[src/rtl/audio_voice_synth.sv]
// audio_voice_synth: time-multiplexed multi-voice oscillator mixer with sigma-delta PDM output; SYNTH_NOISE_EN adds the LFSR noise source
module audio_voice_synth #(
    parameter int VOICES   = 4,
    parameter int PHASE_W  = 16,
    parameter int SAMPLE_W = 12,
    localparam int VSEL_W  = (VOICES > 1) ? $clog2(VOICES) : 1,
    localparam int MIX_W   = SAMPLE_W + $clog2(VOICES)
) (
    input  logic               clk,
    input  logic               rst_n,
    input  logic               sample_tick,
    input  logic               cfg_we,
    input  logic [VSEL_W-1:0]  cfg_voice,
    input  logic [PHASE_W-1:0] cfg_freq,
    input  logic [1:0]         cfg_wave,
    input  logic [3:0]         cfg_vol,
    output logic               busy,
    output logic               sample_valid,
    output logic [MIX_W-1:0]   mix,
    output logic               pdm_out
);
    typedef enum logic {IDLE, RUN} state_t;
    state_t state_q, state_d;
    logic [VSEL_W-1:0] vidx_q, vidx_d;
    logic [MIX_W-1:0] acc_q, acc_d, mix_q, mix_d, pdm_acc_q, pdm_acc_d;
    logic valid_q, valid_d, pdm_q, pdm_d;
    logic [PHASE_W-1:0] phase_q [VOICES];
    logic [PHASE_W-1:0] phase_d [VOICES];
    logic [PHASE_W-1:0] freq_q [VOICES];
    logic [PHASE_W-1:0] freq_d [VOICES];
    logic [1:0] wave_q [VOICES];
    logic [1:0] wave_d [VOICES];
    logic [3:0] vol_q [VOICES];
    logic [3:0] vol_d [VOICES];
    logic [PHASE_W-1:0] p;
    logic [SAMPLE_W-1:0] tri_w, noise_w, wv;
    logic [SAMPLE_W+3:0] prod;
`ifdef SYNTH_NOISE_EN
    logic [15:0] lfsr_q, lfsr_d;
    logic [SAMPLE_W-1:0] noise_hold_q [VOICES];
    logic [SAMPLE_W-1:0] noise_hold_d [VOICES];
    logic wrap;
`endif
    always_comb begin
        state_d = state_q;
        vidx_d  = vidx_q;
        acc_d   = acc_q;
        mix_d   = mix_q;
        valid_d = 1'b0;
        phase_d = phase_q;
        freq_d  = freq_q;
        wave_d  = wave_q;
        vol_d   = vol_q;
        p       = phase_q[vidx_q] + freq_q[vidx_q];
        tri_w   = p[PHASE_W-2 -: SAMPLE_W] ^ {SAMPLE_W{p[PHASE_W-1]}};
`ifdef SYNTH_NOISE_EN
        lfsr_d       = lfsr_q;
        noise_hold_d = noise_hold_q;
        wrap         = p < phase_q[vidx_q];
        noise_w      = wrap ? lfsr_q[15 -: SAMPLE_W] : noise_hold_q[vidx_q];
`else
        noise_w = '0;
`endif
        wv = (wave_q[vidx_q] == 2'd0) ? p[PHASE_W-1 -: SAMPLE_W] :
             (wave_q[vidx_q] == 2'd1) ? {SAMPLE_W{~p[PHASE_W-1]}} :
             (wave_q[vidx_q] == 2'd2) ? tri_w : noise_w;
        prod = {4'd0, wv} * {{SAMPLE_W{1'b0}}, vol_q[vidx_q]};
        if (cfg_we) begin
            freq_d[cfg_voice] = cfg_freq;
            wave_d[cfg_voice] = cfg_wave;
            vol_d[cfg_voice]  = cfg_vol;
        end
        if (state_q == IDLE) begin
            if (sample_tick) begin
                state_d = RUN;
                vidx_d  = '0;
                acc_d   = '0;
            end
        end else begin
            phase_d[vidx_q] = p;
            acc_d  = acc_q + MIX_W'(prod >> 4);
            vidx_d = vidx_q + 1'b1;
`ifdef SYNTH_NOISE_EN
            if (wrap) begin
                noise_hold_d[vidx_q] = lfsr_q[15 -: SAMPLE_W];
                lfsr_d = {1'b0, lfsr_q[15:1]} ^ (lfsr_q[0] ? 16'hB400 : 16'h0000);
            end
`endif
            if (vidx_q == VSEL_W'(VOICES - 1)) begin
                state_d = IDLE;
                mix_d   = acc_d;
                valid_d = 1'b1;
            end
        end
        {pdm_d, pdm_acc_d} = {1'b0, pdm_acc_q} + {1'b0, mix_q};
    end
    always_ff @(posedge clk) begin
        if (!rst_n) begin
            state_q   <= IDLE;
            vidx_q    <= '0;
            acc_q     <= '0;
            mix_q     <= '0;
            valid_q   <= 1'b0;
            pdm_acc_q <= '0;
            pdm_q     <= 1'b0;
            for (int i = 0; i < VOICES; i++) begin
                phase_q[i] <= '0;
                freq_q[i]  <= '0;
                wave_q[i]  <= '0;
                vol_q[i]   <= '0;
            end
        end else begin
            state_q   <= state_d;
            vidx_q    <= vidx_d;
            acc_q     <= acc_d;
            mix_q     <= mix_d;
            valid_q   <= valid_d;
            pdm_acc_q <= pdm_acc_d;
            pdm_q     <= pdm_d;
            phase_q   <= phase_d;
            freq_q    <= freq_d;
            wave_q    <= wave_d;
            vol_q     <= vol_d;
        end
    end
`ifdef SYNTH_NOISE_EN
    always_ff @(posedge clk) begin
        if (!rst_n) begin
            lfsr_q <= 16'hACE1;
            for (int i = 0; i < VOICES; i++) noise_hold_q[i] <= '0;
        end else begin
            lfsr_q       <= lfsr_d;
            noise_hold_q <= noise_hold_d;
        end
    end
`endif
    assign busy         = (state_q == RUN);
    assign sample_valid = valid_q;
    assign mix          = mix_q;
    assign pdm_out      = pdm_q;
endmodule

[config.mk]
export PLATFORM = ihp-sg13g2
export DESIGN_NAME = audio_voice_synth
export DESIGN_NICKNAME = d
export VERILOG_FILES = /design/src/rtl/audio_voice_synth.sv
export SDC_FILE = /design/constraint.sdc
export NUM_CORES = 1
export LEC_CHECK = 0
export BUFFER_PORTS_ARGS = -buffer_cell sg13g2_buf_1
export CORE_MARGIN = 20
export CORE_UTILIZATION = 45
export CTS_CLUSTER_DIAMETER = 40
export DETAILED_ROUTE_END_ITERATION = 8
export HOLD_SLACK_MARGIN = 0.05
export PLACE_DENSITY = 0.6
export SLEW_MARGIN = 20
export SYNTH_ARGS = -nofsm -noshare
export SYNTH_HDL_FRONTEND = slang
export SYNTH_SLANG_ARGS = --single-unit
[constraint.sdc]
create_clock -name clk -period 6.97 [get_ports clk]
set_clock_uncertainty 0.1 [all_clocks]
set_input_delay 1.0455 -clock clk [delete_from_list [all_inputs] [get_ports clk]]
set_output_delay 1.0455 -clock clk [all_outputs]
set_load 0.02 [all_outputs]
======== Yosys cells after proc, flatten, opt, wreduce, memory -nomap -nowiden ========
Cells that the tools add are included.
cells by class
  add/sub/neg operators ................... 4
  order comparisons ....................... 4
  $mul .................................... 1
  equal/unequal tests ..................... 3
  bitwise gates (word level) .............. 4
  mux-type cells .......................... 35
  reductions and logical operators ........ 6
operator list
  kind                number
  $bwmux 64           2
  $mux 16             6
  $bmux 16 s2         2
  $demux 16 s2        2
  $mux 12             3
  $mux 14             2
  $add 16x16->16      1
  $bwmux 16           1
  $mul 12x4->16       1
  $add 14x14->15      1
  $add 14x12->14      1
  $mux 4              3
  $xor 12x12->12      1
  $mux 2              5
  $bmux 4 s2          1
  $bwmux 8            1
  $demux 4 s2         1
  $ge 3x3->1 const B  2
  $lt 3x1->1 const B  2
  $not 2->3           2
  $bmux 2 s2          1
  $demux 2 s2         1
  $eq 2x2->1 const B  2
  $mux 1              4
  7 further kinds     9
word-level totals
  output and inout port bits .............. 17
  flip-flop bits (word level) ............. 199
  input bits .............................. 28
  logic and storage cells ................. 80

======== Depth between registers and ports, before layout ========
Gate-level depths: netlist (run 1).
  depth in word-level cells ............... 12
  gate-level depth with buffers ........... 41
  gate-level depth less buffers ........... 27

======== Worst setup path after synthesis (run 1) ========
No wires, ideal clock.
  path type ............................... reg-to-reg
  start ................................... register vidx_q[0]
  end ..................................... register acc_q[11]
  slack ................................... 1.983 ns
  path buffers ............................ 13
  stages on the path, launching flop included .. 41
  data arrival time ....................... 4.769 ns
  period minus slack after synthesis ...... 4.987 ns
  data required time ...................... 6.752 ns
  library setup time ...................... 0.118 ns
  cell sequence ........................... dfrbpq_1 > buf_16 > buf_16 > mux4_1 > xnor2_1 > buf_4 > nor3_2 > a21oi_1 > nor4_2 > a22oi_1 > buf_4 > or3_1 > buf_8 > a221oi_1 > buf_4 > nand2b_2 > buf_8 > xnor2_1 > (+5 left out) > buf_4 > nand3_1 > nand3_1 > a221oi_1 > buf_8 > o21ai_1 > buf_4 > mux2_1 > buf_2 > nand3_1 > nand3_1 > or3_1 > buf_2 > and4_1 > or4_1 > nor3_2 > mux2_1 > nand2_1
on the way
  cells in the longest elaborated chain, start to end .. 12
  elaborated cells on any way between the ends .. 25
  classes of those cells .................. 2 x add/sub; 1 x mul; 2 x eq/ne; 16 x mux; 3 x bitwise; 1 x reduce/logical
RTL lines
  item                                         RTL line  RTL
  start: declaration                           24        logic [VSEL_W-1:0] vidx_q, vidx_d;
  start signal: assignment                     114       vidx_q <= vidx_d;
  $not 2->3 (not written as such) *            -
  $bmux 16 s2                                  54        p = phase_q[vidx_q] + freq_q[vidx_q];
  $mux 16 (not written as such) (2 in series)  54
  $add 16x16->16                               54
  $xor 12x12->12                               55        tri_w = p[PHASE_W-2 -: SAMPLE_W] ^ {SAMPLE_W{p[PHASE_W-1]}};
  $mux 12                                      66        (wave_q[vidx_q] == 2'd2) ? tri_w : noise_w;
  $mux 12                                      65        (wave_q[vidx_q] == 2'd1) ? {SAMPLE_W{~p[PHASE_W-1]}} :
  $mux 12                                      64        wv = (wave_q[vidx_q] == 2'd0) ? p[PHASE_W-1 -: SAMPLE_W] :
  $mul 12x4->16 *                              67        prod = {4'd0, wv} * {{SAMPLE_W{1'b0}}, vol_q[vidx_q]};
  $add 14x12->14 *                             81        acc_d = acc_q + MIX_W'(prod >> 4);
  $mux 14 *                                    73        if (state_q == IDLE) begin
  end signal: assignment                       101       acc_q <= '0;
  end signal: assignment                       115       acc_q <= acc_d;
  end: declaration                             25        logic [MIX_W-1:0] acc_q, acc_d, mix_q, mix_d, pdm_acc_q, pdm_acc_d;
Mark *: on every way between the ends. The rest lies on a longest branch, timed or not. The select of a mux whose other input is x is not followed.
A chain may end at the register's enable or synchronous reset.

======== Worst setup path in the final report (run 1) ========
Ends and elaborated chain as after synthesis.

==> results.ini, run 1 <==
[layout]
area_delta_synth_final_pct = 8.84
fillers = 3382
diodes = 0
nNetsFinal = 2034
drive_above_1_share_pct = 3.78

[route]
wl_metal2_mm = 26.1
route.detailed.drc = 0
wl_metal3_mm = 22.7
metal4_length_mm = 1.43
wire_per_inst_um = 25.0
initialDrtViolationCount = 617
postRouteAntennaNets = 0
finalWirelength_mm = 50.2
dr.pass1.iters = 4
detailroute.via_count = 12286
viasPerCell = 6.11

[sta]
rsz0062_at_grt = no
setup_viol = 0
max_freq_mhz = 157
hold_ws_ns = 0.186
final_max_slew_viol_count = 0
totalNegativeSetupSlack_ns = 0
hold_viol_final = 0
min_period_ns = 6.36
period_share_pct = 91.3
worst_pin_slew_ns = 0.596
max_slew_margin_pct = 76.2
drv_fanout = 1

[floorplanning]
start_util_pct = 45.8
tapCellCount = 0
rows = 63
die_area_mm2 = 0.0796
core_mm2 = 0.0576
die_h_um = 282
ios = 45
die_w_um = 282

[cts]
clk_path_buf_depth = 3
cts_setup_buffers = 0
clock_latency_ns = 0.39
hold_buffers = 0
cts_tree = done
cts_resized = 0
clock-sinks = 199
numCtsBuffers = 49
root_buffer = buf_8
path_clk_slew_ns = 0.03
cts_htree_levels = 5

[run_status]
violations = fanout limit
status = finished with violations

[critical_path]
crit_path_end_kind = flop
worstPathArrival_ns = 6.54
ff2ff_setup_slack_ns = 0.61
max_stage_delay_ns = 0.44
path_max_fanout = 8
crit_type = flop to flop
critical_path.top_delay_family = simple AND/OR/NAND/NOR gates
worst-path-buf-inv = 2
slowest_stage = a221oi_1
critical_path_required_ns = 7.14
worst_setup_path_start_kind = flop

[power]
vdd_drop_max_v = 0.00227
power_switching_uw = 521
comb_power_share_pct = 8.3
leakage_nw = 1920
p_int_mw = 2.35
p_per_area_mw_per_mm2 = 100
swShare_pct = 18.1
clockPowerShare_pct = 36.7
power_frac_seq_pct = 55.0

[grt]
grt_max_degree = 17
grt_pass1_wl_mm = 80.8
grt_usage_pct = 8.30
grt.overflow.total = 0
antenna_found_initial = 0
grt_pass1_vias = 12529

[logic_synthesis]
yosysTopAreaCell = dfrbpq_1
syn-instance-count = 1791
synth_seq_cells = 199
yosysSeqAreaShare_pct = 37.0
syn_area_per_cell_um2 = 14.7
synth.area.top_cells = dfrbpq_1 37%, a21oi_1 5.8%, nor2_1 5.6%
yosysMostFrequentCell = nor2_1
synth-warning-count = 1
synth_common_cells = 205 x nor2_1, 199 x dfrbpq_1, 169 x a21oi_1
yosysUniqueCellTypes = 40
synth_top_area_share_pct = 37.0
synth_ff_type = dfrbpq_1
synth_area_mm2 = 0.0264

[hold_path]
worstHoldPathType = flop to flop

[placed_design]
place.gp.congestion = 0.500
port_buffers = 44
hpwl_mm = 39.9

[flow_run]
maxCapViolCount = 0

[final cells by class]
cell class / instances / area (um^2) / share of cell area (%)
inverters: 45 / 245 / 0.853
flip-flops and latches: 199 / 9750 / 34.0
clock inverters: 7 / 38.1 / 0.133
tie cells: 199 / 1440 / 5.03
multi-input cells: 1349 / 14500 / 50.6
repair buffers: 163 / 1210 / 4.21
clock buffers: 49 / 1500 / 5.24
[sequential cells by signal, indices dropped and copies added (netlist names)]
name / flops
pdm_out: 1
vidx_q: 2
acc_q: 14
mix: 14
freq_q: 64
phase_q: 64
sample_valid: 1
vol_q: 16
busy: 1
wave_q: 8
pdm_acc_q: 14
[layout by cell type (no fill, tap or decap), drive strengths merged, types with 22 or more instances in the layout]
master    n
mux2     63
a21o     42
or2      28
xor2     33
nand2   167
nor2    209
o21ai   115
mux4     34
nand2b   76
nor3     45
dfrbpq  199
buf     212
a221oi   25
tiehi   199
a21oi   176
inv      52
a22oi    22
and2     80
xnor2    91
nand3    46
[power by group through the flow]
stage                     combinational [mW]  clock [mW]  sequential (mW)
after floorplan                        0.196           0             1.59
after global placement                 0.232           0             1.60
after detailed placement               0.236           0             1.60
after CTS                              0.236        1.07             1.58
after global routing                   0.264        1.12             1.58
final                                  0.238        1.06             1.58
[routing by layer]
layer / vias to the layer above / part of all wire (%) / track usage, %
Metal1: 6482 / - / -
Metal2: 5527 / 52 / 20.2
Metal3: 275 / 45 / 13.6
Metal4: 2 / 2.8 / 0.140
Metal5: - / 0.040 / 0
[cell families after synthesis]
group,after synthesis,share of synthesized area (%)
buf+inv,242,7.96
mux,97,9.24
simple gates,748,24.5
compound gates,380,14.5
other cells,1,0.0275
xor+xnor,124,6.82
flops,199,37.0
[per-stage QoR]
stage / power (mW) / util (%) / cells / setup slack, ns / area (um^2)
2_1_floorplan: 1.79 / - / 1989 / 1.98 / 27800
3_3_place_gp: 1.83 / 47.2 / 1955 / 0.905 / 27200
3_5_place_dp: 1.83 / 47.2 / 1955 / 0.682 / 27200
4_1_cts: 2.89 / 49.8 / 2011 / 0.650 / 28700
5_1_grt: 2.97 / 49.8 / 2011 / 0.0485 / 28700
6_report: 2.88 / 49.8 / 2011 / 0.607 / 28700
[path summary, 6_finish.rpt]
path / startpoint / end / depth (start not counted)
setup / recovery: vidx_q[0]$_SDFFE_PN0P_ / acc_q[11]$_SDFFE_PN0P_ / 29
hold / removal: phase_q[10]$_SDFFE_PN0P_ / phase_q[10]$_SDFFE_PN0P_ / 2
setup reg to reg: vidx_q[0]$_SDFFE_PN0P_ / acc_q[11]$_SDFFE_PN0P_ / 29
hold reg to reg: phase_q[10]$_SDFFE_PN0P_ / phase_q[10]$_SDFFE_PN0P_ / 2
[tightest hold or removal path, stage by stage, from the launching register on]
cell and delay (ns):
dfrbpq_1 0.18, nand2_1 0.04, o21ai_1 0.04
Power figures use the tool's default switching activity.
==> run 2, diff against run 1 <==
Settings changed: CORE_UTILIZATION 45 to 62, PLACE_DENSITY 0.6 to 0.79.
==> results.ini, run 2 (synthesis gave the netlist of run 1 again) <==
[hold_path]
worstHoldPathType = flop to flop
min_delay_path_depth = 2

[floorplanning]
core_mm2 = 0.0413
die_w_um = 246
die_h_um = 246
start_util_pct = 63.9
die_area_mm2 = 0.0607
tapCellCount = 0
rows = 53
ios = 45

[grt]
grt_pass1_vias = 12330
grt_usage_pct = 10.7
grt_max_degree = 17
antenna_found_initial = 0
grt_pass1_wl_mm = 79.3
grt.overflow.total = 0

[flow_run]
maxCapViolCount = 0

[critical_path]
worst_path_most_repeated_cell = buf_1
critical_path_required_ns = 7.11
slowest_stage = dfrbpq_1
worstPathArrival_ns = 6.61
max_stage_delay_ns = 0.40
path_max_fanout = 8
crit_type = flop to flop
r2r.worst_path.cells = 34
crit_path_end_kind = flop
worst_setup_path_start_kind = flop

[cts]
clk_path_buf_depth = 3
numCtsBuffers = 49
clock_latency_ns = 0.38
cts_tree = done
clock-sinks = 199
cts_htree_levels = 5
root_buffer = buf_8
path_clk_slew_ns = 0.03

[placed_design]
place.gp.congestion = 0.502
hpwl_mm = 38.2
pre_cts_slack_ns = 0.403
dpl-instance-area_mm2 = 0.0271
dp_cells = 1952
port_buffers = 44

[route]
detailroute.via_count = 12654
route.detailed.drc = 0
initialDrtViolationCount = 749
postRouteAntennaNets = 0
viasPerCell = 6.28
dr.pass1.iters = 5
finalWirelength_mm = 49.2
wire_per_inst_um = 24.4

[sta]
period_share_pct = 92.8
totalNegativeSetupSlack_ns = 0
max_slew_margin_pct = 74.9
setup_viol = 0
max_freq_mhz = 155
rsz0062_at_grt = no
drv_fanout = 1
min_period_ns = 6.47
setup_ws_ns = 0.501
final_max_slew_viol_count = 0
worst_pin_slew_ns = 0.629
hold_ws_ns = 0.188
hold_viol_final = 0

[power]
p_per_area_mw_per_mm2 = 99.8
finalPower_mw = 2.87
leakage_nw = 926
vdd_drop_max_v = 0.00167

[layout]
area_delta_synth_final_pct = 8.90
final_area_mm2 = 0.0287
reg.largest.list = freq_q (64), phase_q (64), vol_q (16)
fin_cells = 2014
fin_util_pct = 69.6
layout_common_cells = 205 x nor2_1, 199 x dfrbpq_1, 199 x tiehi
final_common_cell = nor2_1
nNetsFinal = 2037
diodes = 0
drive_above_1_share_pct = 3.97
fillers = 1968

[run_status]
status = finished with violations
violations = fanout limit

[run 2: changes by cell type in the layout (fill, tap and decap cells not counted), sizes merged]
cell  delta
buf      +3
[run 2: final timing paths]
path,slack [ns],start,end
setup reg to reg,0.50,vidx_q[0]$_SDFFE_PN0P_,acc_q[13]$_SDFFE_PN0P_
hold / removal,0.19,phase_q[13]$_SDFFE_PN0P_,phase_q[13]$_SDFFE_PN0P_
setup / recovery,0.50,vidx_q[0]$_SDFFE_PN0P_,acc_q[13]$_SDFFE_PN0P_
hold reg to reg,0.19,phase_q[13]$_SDFFE_PN0P_,phase_q[13]$_SDFFE_PN0P_
[run 2: final cells by class]
cell class / count / area, um^2 / area share, %
flip-flops and latches: 199 / 9750 / 33.9
tie cells: 199 / 1440 / 5.03
inverters: 45 / 245 / 0.853
repair buffers: 166 / 1220 / 4.23
clock buffers: 49 / 1500 / 5.24
multi-input cells: 1349 / 14500 / 50.6
clock inverters: 7 / 38.1 / 0.133
[run 2: worst max-delay path: cells and delay by family, from the launching register on]
kind / cells / cell delay, ns
compound gates: 10 / 1.51
xor+xnor: 4 / 0.73
buf+inv: 7 / 1.34
flops: 1 / 0.40
mux: 2 / 0.52
simple gates: 11 / 1.72
[run 2: power breakdown]
part / internal, mW / switching [mW] / total (mW)
combinational: 0.0946 / 0.143 / 0.238
clock: 0.685 / 0.359 / 1.04
sequential: 1.57 / 0.0103 / 1.58
[run 2: metal layers]
layer	up-vias	wire, um	GRT usage [%]
Metal5	-	14	0
Metal4	6	2030	0.243
Metal3	377	22100	17.1
Metal2	5779	25000	26.3
Metal1	6492	-	-
[run 2: timing repair]
action | 4_1_cts | 5_1_grt
hold endpoints to repair | 0 | 0
endpoints found under the setup margin | 0 | 8
hold buffers | 0 | 0
setup buffers | 0 | 6
resized for setup | 0 | 1
